==> src/rtl/pipe_adder.sv <==
// Pipelined add/subtract unit with valid/ready handshake, carry/borrow, overflow and result counter.
// Optional build macro PIPE_ADDER_SAT_EN enables unsigned saturation of C.
module pipe_adder #(
  parameter int unsigned Width    = 8,
  parameter int unsigned Stages   = 2,
  parameter int unsigned CntWidth = 16
) (
  input  logic                clk,
  input  logic                rst,
  input  logic                in_valid,
  output logic                in_ready,
  input  logic                sub,
  input  logic [Width-1:0]    A,
  input  logic [Width-1:0]    B,
  output logic                out_valid,
  input  logic                out_ready,
  output logic [Width-1:0]    C,
  output logic                co,
  output logic                ovf,
  output logic [CntWidth-1:0] done_cnt
);

  logic [Width:0]                  w_sum;
  logic [Width-1:0]                w_c;
  logic                            w_co;
  logic                            w_ovf;
  logic [Stages-1:0]               w_ready;

  logic [Stages-1:0]               r_vld;
  logic [Stages-1:0][Width-1:0]    r_c;
  logic [Stages-1:0]               r_co;
  logic [Stages-1:0]               r_ovf;
  logic [CntWidth-1:0]             r_cnt;

  // Extra MSB of the difference is the borrow, i.e. set iff A < B unsigned.
  always_comb begin
    if (sub) begin
      w_sum = {1'b0, A} - {1'b0, B};
      w_ovf = (A[Width-1] != B[Width-1]) && (w_sum[Width-1] != A[Width-1]);
    end else begin
      w_sum = {1'b0, A} + {1'b0, B};
      w_ovf = (A[Width-1] == B[Width-1]) && (w_sum[Width-1] != A[Width-1]);
    end
    w_co = w_sum[Width];
`ifdef PIPE_ADDER_SAT_EN
    if (w_co) begin
      w_c = sub ? '0 : '1;
    end else begin
      w_c = w_sum[Width-1:0];
    end
`else
    w_c = w_sum[Width-1:0];
`endif
  end

  // A stage is ready if it or any stage downstream holds a bubble, or the consumer takes data.
  always_comb begin
    w_ready = '0;
    for (int i = 0; i < Stages; i++) begin
      w_ready[i] = out_ready;
      for (int j = i; j < Stages; j++) begin
        if (!r_vld[j]) begin
          w_ready[i] = 1'b1;
        end
      end
    end
  end

  always_ff @(posedge clk or negedge rst) begin
    if (!rst) begin
      r_vld <= '0;
      r_c   <= '0;
      r_co  <= '0;
      r_ovf <= '0;
    end else begin
      if (w_ready[0]) begin
        r_vld[0] <= in_valid;
        if (in_valid) begin
          r_c[0]   <= w_c;
          r_co[0]  <= w_co;
          r_ovf[0] <= w_ovf;
        end
      end
      for (int i = 1; i < Stages; i++) begin
        if (w_ready[i]) begin
          r_vld[i] <= r_vld[i-1];
          if (r_vld[i-1]) begin
            r_c[i]   <= r_c[i-1];
            r_co[i]  <= r_co[i-1];
            r_ovf[i] <= r_ovf[i-1];
          end
        end
      end
    end
  end

  always_ff @(posedge clk or negedge rst) begin
    if (!rst) begin
      r_cnt <= '0;
    end else if (out_valid && out_ready) begin
      r_cnt <= r_cnt + {{(CntWidth-1){1'b0}}, 1'b1};
    end
  end

  assign in_ready  = rst & w_ready[0];
  assign out_valid = r_vld[Stages-1];
  assign C         = r_c[Stages-1];
  assign co        = r_co[Stages-1];
  assign ovf       = r_ovf[Stages-1];
  assign done_cnt  = r_cnt;

endmodule

==> config.mk <==
export PLATFORM = ihp-sg13g2
export DESIGN_NAME = pipe_adder
export DESIGN_NICKNAME = d
export VERILOG_FILES = /design/src/rtl/pipe_adder.sv
export SDC_FILE = /design/constraint.sdc
export NUM_CORES = 1
export LEC_CHECK = 0
export BUFFER_PORTS_ARGS = -buffer_cell sg13g2_buf_2
export CAP_MARGIN = 5
export CORE_ASPECT_RATIO = 0.8
export CORE_MARGIN = 20
export CORE_UTILIZATION = 51
export CTS_BUF_LIST = sg13g2_buf_2 sg13g2_buf_4 sg13g2_buf_8
export DETAILED_ROUTE_END_ITERATION = 12
export PLACE_DENSITY = 0.82
export SYNTH_ARGS = -nofsm -noshare
export SYNTH_HDL_FRONTEND = slang
export SYNTH_SLANG_ARGS = --single-unit
==> constraint.sdc <==
create_clock -name clk -period 1.4 [get_ports clk]
set_input_delay 0.28 -clock clk [delete_from_list [all_inputs] [get_ports clk]]
set_output_delay 0.28 -clock clk [all_outputs]
set_load 0.02 [all_outputs]
### Word-level counts from Yosys, hierarchy flattened

Index checks and enable logic that the tools add are counted.

| operators by class | value |
|---|---|
| add/sub/neg operators | 3 |
| $mul | 0 |
| div/mod/pow operators | 0 |
| order comparisons | 0 |
| equality and inequality tests | 4 |
| shifts and indexed selects | 0 |
| mux-type cells | 5 |
| bitwise gates (word level) | 1 |
| reductions and logical operators | 5 |

Operators by type and width:

| cell | count |
|---|---|
| $add A16 B1 Y16 const B | 1 |
| $add A8 B8 Y9 | 1 |
| $mux W9 | 1 |
| $sub A8 B8 Y9 | 1 |
| $mux W1 | 4 |
| $reduce_and A2 Y1 | 2 |
| $logic_and A1 B1 Y1 | 3 |
| $ne A1 B1 Y1 | 3 |
| $and A1 B1 Y1 | 1 |
| $eq A1 B1 Y1 | 1 |

| word-level totals | value |
|---|---|
| bits in registers | 38 |
| latch bits | 0 |
| memory bits (writable) | 0 |
| memory bits (read-only) | 0 |
| input port bits | 21 |
| output and inout bits | 28 |
| word-level logic and storage cells | 27 |
| memories | 0 |

### Depth between registers and ports, before layout

Gate-level depths: netlist (run 1).

| logic depth | value |
|---|---|
| word-level depth | 4 |
| gate-level depth with buffers | 9 |
| mapped depth without buffers | 8 |

### Worst setup path after synthesis (run 1)

OpenSTA, ideal clock, no wires.

| timing | value |
|---|---|
| kind | reg-to-reg |
| from | reg r_vld[1] |
| to | reg r_cnt[15], in the netlist done_cnt[15] |
| setup time | 0.124 ns |
| data arrival time | 1.417 ns |
| data required time | 1.276 ns |
| setup slack | -0.141 ns |
| cell stages (with the launch flop) | 9 |
| buffers on the path | 0 |
| clock period less this slack | 1.541 ns |
| cells stage by stage | dfrbpq_1 > nand4_1 > nor3_2 > and3_2 > nand3_1 > nor2_2 > and4_1 > nand2_2 > xnor2_1 |

| on the way | value |
|---|---|
| longest elaborated chain between the ends | 1 |

RTL lines:

| what | RTL line | text |
|---|---|---|
| from (decl) | 29 | `logic [Stages-1:0] r_vld;` |
| from (signal, indexed assignment) | 86 | `r_vld[i] <= r_vld[i-1];` |
| $logic_and A1 B1 Y1 | 100 | `end else if (out_valid && out_ready) begin` |
| to (signal assigned) | 101 | `r_cnt <= r_cnt + {{(CntWidth-1){1'b0}}, 1'b1};` |
| to (decl) | 33 | `logic [CntWidth-1:0] r_cnt;` |

Every way passes these cells.
A chain may end at the register's enable or synchronous reset.

### Worst setup path in the final report (run 1)

Ends and elaborated chain as after synthesis.

==> results of run 1 <==
synthesized netlist by cell type (2+ instances only):
master | n | area share, %
nand4_1 | 5 | 1.3
and2_1 | 5 | 1.1
nand2_1 | 28 | 5.0
xnor2_1 | 19 | 6.8
nand2b_1 | 11 | 2.5
nor3_1 | 5 | 1.1
xor2_1 | 6 | 2.1
inv_1 | 12 | 1.6
nor2_1 | 20 | 3.6
or4_1 | 2 | 0.72
or2_1 | 3 | 0.67
and3_1 | 3 | 0.94
mux2_1 | 12 | 5.4
o21ai_1 | 21 | 4.7
a221oi_1 | 5 | 1.8
a21oi_1 | 6 | 1.3
a21o_1 | 9 | 2.8
nand3_1 | 7 | 1.6
dfrbpq_1 | 38 | 46
nor2b_1 | 8 | 1.8
and4_1 | 2 | 0.72
buf_1 | 13 | 2.3
a22oi_1 | 6 | 1.6
nor4_1 | 2 | 0.54
worst max-delay path, delay by kind of cell (launching register included):
kind	cells	cell delay, ns
and+or+nand+nor	7	0.96
DFF	1	0.20
xor gates and xnor gates	1	0.08
final timing paths:
path / slack (ns) / to
max in group asynchronous: 0.69 / r_c[0]
min in group asynchronous: 0.28 / done_cnt[1]
min: 0.23 / r_vld[0]
max: 0.05 / done_cnt[15]
min reg2reg: 0.28 / done_cnt[15]
max reg2reg: 0.05 / done_cnt[15]
kinds of logic (layout without fill, tap and decap cells):
| family | count (synthesis) | after routing |
|---|---|---|
| and+or+nand+nor | 107 | 107 |
| AOI/OAI and AO/OA | 47 | 47 |
| DFF | 38 | 38 |
| buffers and inverters | 26 | 124 |
| xor gates and xnor gates | 25 | 25 |
| muxes | 12 | 12 |
layer usage:
metal	up-vias	GRT usage, %
Metal2	884	15.4
Metal3	17	10.1
Metal4	0	0
Metal1	1098	-
Metal5	-	0
repair_timing:
item | in CTS | in global routing
gates resized for setup | 0 | 5
setup endpoints to repair | 0 | 5
setup buffers | 0 | 7
sequential cells by signal (all words and copies together), names as in the netlist:
register	count
r_vld	2
done_cnt	16
C	8
r_co	2
r_ovf	2
r_c	8
layout make-up:
| type | count | area [sq um] | area share (%) |
|---|---|---|---|
| inverters | 12 | 65.3 | 1.32 |
| multi-input cells | 191 | 2040 | 41.2 |
| clock inverters | 2 | 10.9 | 0.220 |
| clock buffers | 9 | 131 | 2.64 |
| flip-flops and latches | 38 | 1870 | 37.7 |
| repair buffers | 101 | 836 | 16.9 |
metrics by stage:
step / setup TNS, ns / cells
floorplan: -0.128 / 255
global placement: -0.395 / 335
detailed placement: -0.865 / 335
CTS: 0 / 346
global route: -0.0438 / 353
finish: 0 / 353
power by group:
part	total (W)	internal [W]	switching, W
clock	0.000460	0.000239	0.000221
sequential	0.00187	0.00177	0.000101
combinational	0.000653	0.000308	0.000346
total	0.00299	0.00232	0.000668
==> reports/metrics.yaml, run 1 <==
final_common_cell: "buf_2"
grt_max_degree: 9
fin_area_sq_um: 4950
routed_via_density: 5.66
hp-start: "in_valid"
numCtsBuffers: 9
die_area_sq_um: 16700
ys.flop_type: "dfrbpq_1"
slew_headroom_pct: 91.7
report.power.total_w: 0.00299
timing.critical_path.from: "r_vld[1]"
r2r-start: "r_vld[1]"
synthXorXnorAreaFrac_pct: 8.94
worst_pin_slew_ns: 0.209
dp_slack_ns: -0.154
fin_nets: 374
initial_utilization_pct: 54.0
power.density_nw_per_um2: 603
final-setup-viol-count: 0
grt_pass1_vias: 1975
pin_count: 49
wl_per_cell_microns: 21.1
nWellTaps: 0
yosysWarnings: 1
cp_slowest_cell: "dfrbpq_2"
syn-num-nets: 276
cp.arrival_ns: 1.46
fin_ws_ns: 0.0458
drive_above_1_share_pct: 20.4
diodes: 0
placed_area_sq_um: 4740
finClkSkew_ns: 0.00378
rsz0062_at_grt: "yes"
fp.dieW_microns: 140
ys_ff_latch: 38
antenna_found_initial: 0
drv_fanout: 0
first_pass_iters: 4
fin_hold_ws_ns: 0.231
cts_buffer_depth: 2
ctsHoldBuffers: 0
cpPeakStageDelay_ns: 0.20
cts_tree: "built"
synth_compound_area_share_pct: 12.2
wl_metal2_mm: 3.85
dr_wl_metal3_mm: 3.51
io_buffers: 48
ff2ff_path_depth: 8
netlist_area_sq_um: 4060
gp_congestion: 0.501
finalCritPeriodShare_pct: 96.7
syn_inst: 255
highest_layer: "Metal4"
syn_to_final_growth_pct: 22.0
root_buffer: "buf_4"
dp_hpwl_mm: 6.15
worstPathMaxFanout: 4
core-area_sq_um: 7510
wl_metal4_microns: 88
endpoint_kind: "flip-flop"
drt_wl_total_mm: 7.44
drv_slew: 0
clk_pin_slew_ns: 0.04
yosys.area_share.simple_pct: 23.4
ir_worst_vdd_mv: 3.75
synth_cell_types: 31
htree_levels: 3
cp.required_ns: 1.50
hold_class: "primary input to flip-flop"
timing.fmax_mhz: 738
overflow: 0
synth.avg_cell_area_sq_um: 15.9
drv_cap: 0
drt_iter0_drc: 118
drtAntennaViolNets: 0
clk_latency_ns: 0.22
die_h_microns: 120
rows: 20
cp-start-kind: "flip-flop"
grt_pass1_wl_mm: 11.7
cts.sinks: 38
track_usage_pct: 6.18
ys_seq_area_share_pct: 45.9
path_class: "flip-flop to flip-flop"
fillCellCount: 389
drc: 0
layout_min_cycle_time_ns: 1.35
via_count: 1999
mostFrequentLayoutCells: "53 x buf_2, 47 x buf_1, 35 x dfrbpq_1, 28 x nand2_1, 21 x o21ai_1"
outcome: "completed"
synth_comb_area_leader: "simple AND/OR/NAND/NOR gates"
finalHoldViolations: 0
finish.utilization_pct: 65.9
p_leak_nw: 186
synthMuxAreaShare_pct: 5.36
crit_chain: "nand4_1, nor3_2, and3_2, nand3_1, nor2_2, and4_1, nand2_2, xnor2_1"
hold_depth: 2
No activity file was read; power rests on OpenSTA's default activity.
==> run 2, diff against run 1 <==
RECOVER_POWER = 100   (was unset)
SLEW_MARGIN = 20   (was unset)
==> reports/metrics.yaml, run 2 (synthesized netlist as in run 1, its figures left out) <==
power.density_nw_per_um2: 603  # about the same
cts.sinks: 38  # unchanged
wl_per_cell_microns: 21.1  # about the same
diodes: 0  # unchanged
nWellTaps: 0  # unchanged
use_metal2_pct: 15.4  # unchanged
dp_hpwl_mm: 6.15  # unchanged
first_pass_iters: 4  # unchanged
path_class: "flip-flop to flip-flop"
die_area_sq_um: 16700  # unchanged
timing.rr.end: "done_cnt[15]"
die_h_microns: 120  # unchanged
mostFrequentLayoutCells: "51 x buf_2, 49 x buf_1, 35 x dfrbpq_1, 28 x nand2_1, 21 x o21ai_1"
outcome: "completed"
endpoint: "done_cnt[15]"
htree_levels: 3  # unchanged
largest_reg_flops: 16  # unchanged
io_buffers: 48  # unchanged
cp.arrival_ns: 1.46  # about the same
grt_max_degree: 9  # unchanged
finalHoldViolations: 0  # unchanged
reg2reg_slack_ns: 0.05  # about the same
metal3_usage_pct: 10.1  # unchanged
cp.required_ns: 1.50  # about the same
r2r-start: "r_vld[1]"
grt.busiest_layer: "Metal2"
grt_pass1_wl_mm: 11.7  # unchanged
slew_headroom_pct: 91.6  # about the same
hold_class: "primary input to flip-flop"
pin_count: 49  # unchanged
routed_via_density: 5.64  # -0.35%
drtAntennaViolNets: 0  # unchanged
numCtsBuffers: 9  # unchanged
gp_congestion: 0.501  # unchanged
overflow: 0  # unchanged
timing.fmax_mhz: 738  # about the same
final-setup-viol-count: 0  # unchanged
syn_to_final_growth_pct: 21.9  # about the same
fin_nets: 374  # unchanged
drv_cap: 0  # unchanged
drt_wl_total_mm: 7.44  # about the same
final_common_cell: "buf_2"
initial_utilization_pct: 54.0  # unchanged
antenna_found_initial: 0  # unchanged
root_buffer: "buf_4"
timing.critical_path.from: "r_vld[1]"
endpoint_kind: "flip-flop"
core-area_sq_um: 7510  # unchanged
rows: 20  # unchanged
use_metal4_pct: 0  # unchanged
rsz0062_at_grt: "yes"
ir_worst_vdd_mv: 3.75  # about the same
worstPathMaxFanout: 4  # unchanged
finClkSkew_ns: 0.00378  # +0.000000380 ns
layout_min_cycle_time_ns: 1.35  # +0.000728 ns
drc: 0  # unchanged
clk_pin_slew_ns: 0.04  # about the same
cts_buffer_depth: 2  # unchanged
fin_hold_ws_ns: 0.231  # -0.0000330 ns
drive_above_1_share_pct: 19.8  # -0.57 points
cp-start-kind: "flip-flop"
drt_iter0_drc: 118  # unchanged
via_count: 1992  # -0.35%
track_usage_pct: 6.18  # unchanged
fp.dieW_microns: 140  # unchanged
ff2ff_path_depth: 8  # unchanged
drv_slew: 0  # unchanged
worst_pin_slew_ns: 0.209  # +0.000248 ns
p_leak_nw: 186  # about the same
drv_fanout: 0  # unchanged
cts_tree: "built"
grt_pass1_vias: 1975  # unchanged
finalCritPeriodShare_pct: 96.8  # about the same
clk_latency_ns: 0.22  # about the same
fin_cells: 353  # unchanged
numPlacedInstances: 335  # unchanged
-- run 2: area by class of cell --
class,instances,area [sq um]
timing repair buffer,101,833
clock inverter,2,10.9
fill,390,2560
multi-input combinational,191,2040
inverter,12,65.3
sequential,38,1870
clock buffer,9,131
-- run 2: per-stage QoR --
stage / cell area, sq um / setup TNS (ns) / total power [W] / utilization, % / worst slack, ns
6_report: 4950 / 0 / 0.00299 / 65.9 / 0.0451
5_1_grt: 4950 / -0.0438 / 0.00312 / 65.9 / -0.0259
4_1_cts: 4880 / 0 / 0.00300 / 65.0 / 0.00777
3_5_place_dp: 4740 / -0.865 / 0.00254 / 63.1 / -0.154
3_3_place_gp: 4740 / -0.395 / 0.00251 / 63.1 / -0.114
2_1_floorplan: 4080 / -0.128 / 0.00227 / - / -0.0772
-- run 2: repair_timing --
item / in CTS / in global routing
setup buffers: 0 / 7
endpoints found under the setup margin: 0 / 5
hold buffers: 0 / 0
gates resized for setup: 0 / 5
-- run 2: worst min-delay path by stage --
| stage | from | slack [ns] | cells past startpoint | end |
|---|---|---|---|---|
| 6_report | in_valid | 0.23 | 2 | r_vld[0] |
| 3_5_place_dp | done_cnt[15] | 0.27 | 1 | done_cnt[15] |
| 2_1_floorplan | r_c[1] | 0.26 | 2 | r_c[1] |
| 5_1_grt | in_valid | 0.22 | 2 | r_vld[0] |
| 3_3_place_gp | done_cnt[15] | 0.27 | 1 | done_cnt[15] |
| 4_1_cts | in_valid | 0.22 | 2 | r_vld[0] |
-- run 2: per-layer routing --
layer   routed length (microns)  share of wire, %  vias up
Metal1                        -                 -     1097
Metal2                     3850                52      878
Metal3                     3510                47       17
Metal4                       88               1.2        0
Metal5                        0                 0        -
-- run 2: where the power goes --
group | internal [W] | switching [W]
clock network | 0.000239 | 0.000221
registers | 0.00177 | 0.000101
logic | 0.000307 | 0.000345
total | 0.00232 | 0.000667
-- run 2: worst max-delay path, stage by stage (launching register included) --
cell      delay (ns)
dfrbpq_2        0.20
nand4_1         0.18
nor3_2          0.14
and3_2          0.17
nand3_1         0.15
nor2_2          0.09
and4_1          0.18
nand2_2         0.05
xnor2_1         0.08
==> run 3, diff against run 2 <==
CORE_UTILIZATION = 50   (was 51)
CTS_BUF_LIST = unset   (was sg13g2_buf_2 sg13g2_buf_4 sg13g2_buf_8)
PLACE_DENSITY = 0.8   (was 0.82)
SETUP_SLACK_MARGIN = 0.4   (was unset)
==> reports/metrics.yaml, run 3 (synthesized netlist as in run 1, its figures left out) <==
outcome: "finished with violations"
violations: "negative setup slack"
largest_reg_flops: 16  # unchanged
cts_buffer_depth: 2  # unchanged
endpoint_kind: "flip-flop"
drtAntennaViolNets: 0  # unchanged
via_count: 2350  # +18%
fp.dieW_microns: 141  # +0.71%
fin_nets: 412  # +10%
path_class: "primary input to flip-flop"
final_common_cell: "buf_1"
fin_ws_ns: -0.0260  # -0.0710 ns
htree_levels: 3  # unchanged
combPwrFrac_pct: 23.2  # +1.4 points
clkPwrFrac_pct: 17.0  # +1.6 points
worstPathMaxFanout: 4  # unchanged
p_int_w: 0.00238  # +2.9%
clk_latency_ns: 0.22  # about the same
io_buffers: 48  # unchanged
fin_area_sq_um: 5500  # +11%
p_leak_nw: 170  # -8.7%
drt_wl_total_mm: 9.10  # +22%
first_pass_iters: 4  # unchanged
ff2ff_path_depth: 12  # +4
rsz0062_at_grt: "yes"
cts_tree: "built"
pwr-share-seq_pct: 59.8  # -2.9 points
diodes: 0  # unchanged
grt_max_degree: 9  # unchanged
syn_to_final_growth_pct: 35.4
mostFrequentLayoutCells: "106 x buf_1, 36 x dfrbpq_1, 27 x buf_2, 23 x nand2_1, 21 x o21ai_1"
drv_cap: 0  # unchanged
cts.sinks: 38  # unchanged
cp.required_ns: 1.48  # -0.02 ns
nWellTaps: 0  # unchanged
ctsHoldBuffers: 0  # unchanged
finalCritPeriodShare_pct: 102  # +5.1 points
numCtsBuffers: 9  # unchanged
initial_utilization_pct: 53.5  # -0.52 points
drc: 0  # unchanged
track_usage_pct: 6.96  # +0.78 points
finClkSkew_ns: 0.00532  # +0.00153 ns
drv_fanout: 0  # unchanged
root_buffer: "buf_4"
drv_slew: 0  # unchanged
drt_iter0_drc: 155  # +31%
clk_pin_slew_ns: 0.04  # about the same
grt_pass1_vias: 2248  # +14%
hold_depth: 2  # unchanged
core-area_sq_um: 7580  # +0.97%
routed_via_density: 5.93  # +5.2%
power.density_nw_per_um2: 569  # -5.7%
finalHoldViolations: 0  # unchanged
dp_hpwl_mm: 5.79  # -5.9%
grt_pass1_wl_mm: 13.4  # +15%
drive_above_1_share_pct: 16.9  # -2.9 points
ir_worst_vdd_mv: 5.22  # +39%
hold_class: "primary input to flip-flop"
wl_per_cell_microns: 23.0  # +9.0%
final-setup-viol-count: 2  # +2
slew_headroom_pct: 91.0  # -0.64 points
worst_pin_slew_ns: 0.226  # +0.0160 ns
die_h_microns: 121  # +0.66%
layout_min_cycle_time_ns: 1.43  # +0.0710 ns
antenna_found_initial: 0  # unchanged
overflow: 0  # unchanged
die_area_sq_um: 17000  # +1.4%
timing.fmax_mhz: 701  # -5.0%
switching_share_pct: 23.7  # +1.4 points
placed_area_sq_um: 4750  # +0.19%
cp.arrival_ns: 1.51  # +0.05 ns
gp_congestion: 0.508  # +1.4%
tns_ns: -0.0273  # -0.0273 ns
rows: 20  # unchanged
pin_count: 49  # unchanged
cp-start-kind: "primary input"
p_sw_w: 0.000742  # +11%
run 3: cell types whose count changed in the layout (fill, tap and decap cells not counted), moves of 3 or more:
cell | before | now
buf_2 | 51 | 27
buf_16 | 0 | 3
nand2_2 | 1 | 6
a21oi_2 | 0 | 3
nand2_1 | 28 | 23
buf_1 | 49 | 106
buf_8 | 0 | 8
a21oi_1 | 6 | 3
run 3: worst max-delay path: stages:
cell and delay [ns]:
buf_16 0.06, buf_16 0.07, nand2b_2 0.04, a221oi_1 0.08
or4_1 0.25, a22oi_1 0.20, or2_1 0.15, or4_1 0.09
nand4_1 0.12, a221oi_1 0.17
run 3: per-layer routing:
metal / vias up / GRT usage (%) / wire [microns]
Metal5: - / 0 / 0
Metal4: 0 / 0.228 / 529
Metal3: 90 / 11.1 / 3930
Metal2: 1077 / 17.4 / 4640
Metal1: 1183 / - / -
run 3: metrics by stage:
stage / cells / utilization, % / worst slack, ns / power (W) / hold slack, ns
after floorplan: 255 / - / -0.0772 / 0.00227 / 0.262
after global placement: 334 / 62.6 / -0.137 / 0.00250 / 0.269
after detailed placement: 334 / 62.6 / -0.176 / 0.00253 / 0.273
after CTS: 384 / 69.4 / 0.0857 / 0.00310 / 0.253
after global routing: 396 / 72.5 / -0.0889 / 0.00325 / 0.240
final: 396 / 72.5 / -0.0260 / 0.00313 / 0.244
run 3: final timing paths:
| path | endpoint | from | slack [ns] |
|---|---|---|---|
| worst min-delay path | r_vld[0] | in_valid | 0.24 |
| worst min register to register | r_c[6] | r_c[6] | 0.28 |
| worst max register to register | done_cnt[7] | r_vld[1] | 0.02 |
| min in group asynchronous | done_cnt[7] | rst | 0.37 |
| worst max-delay path | r_c[7] | B[0] | -0.03 |
| max in group asynchronous | r_c[1] | rst | 0.52 |
run 3: timing repair:
| action | 4_1_cts | 5_1_grt |
|---|---|---|
| setup buffers | 34 | 12 |
| gates resized for setup | 14 | 38 |
| pin swaps | 15 | 11 |
| hold endpoints to repair | 0 | 0 |
| endpoints found under the setup margin | 18 | 27 |
run 3: power groups by stage:
stage                     sequential (W)  combinational (W)  clock [W]
after global routing             0.00189           0.000783   0.000574
after global placement           0.00188           0.000623          0
after detailed placement         0.00189           0.000641          0
after floorplan                  0.00191           0.000359          0
after CTS                        0.00187           0.000693   0.000529
final                            0.00187           0.000725   0.000531
run 3: final cells by class:
type | instances | area, sq um
Clock buffer | 14 | 167
Clock inverter | 2 | 10.9
Fill cell | 342 | 2090
Inverter | 12 | 67.1
Multi-Input combinational cell | 191 | 2080
Sequential cell | 38 | 1870
Timing Repair Buffer | 139 | 1300
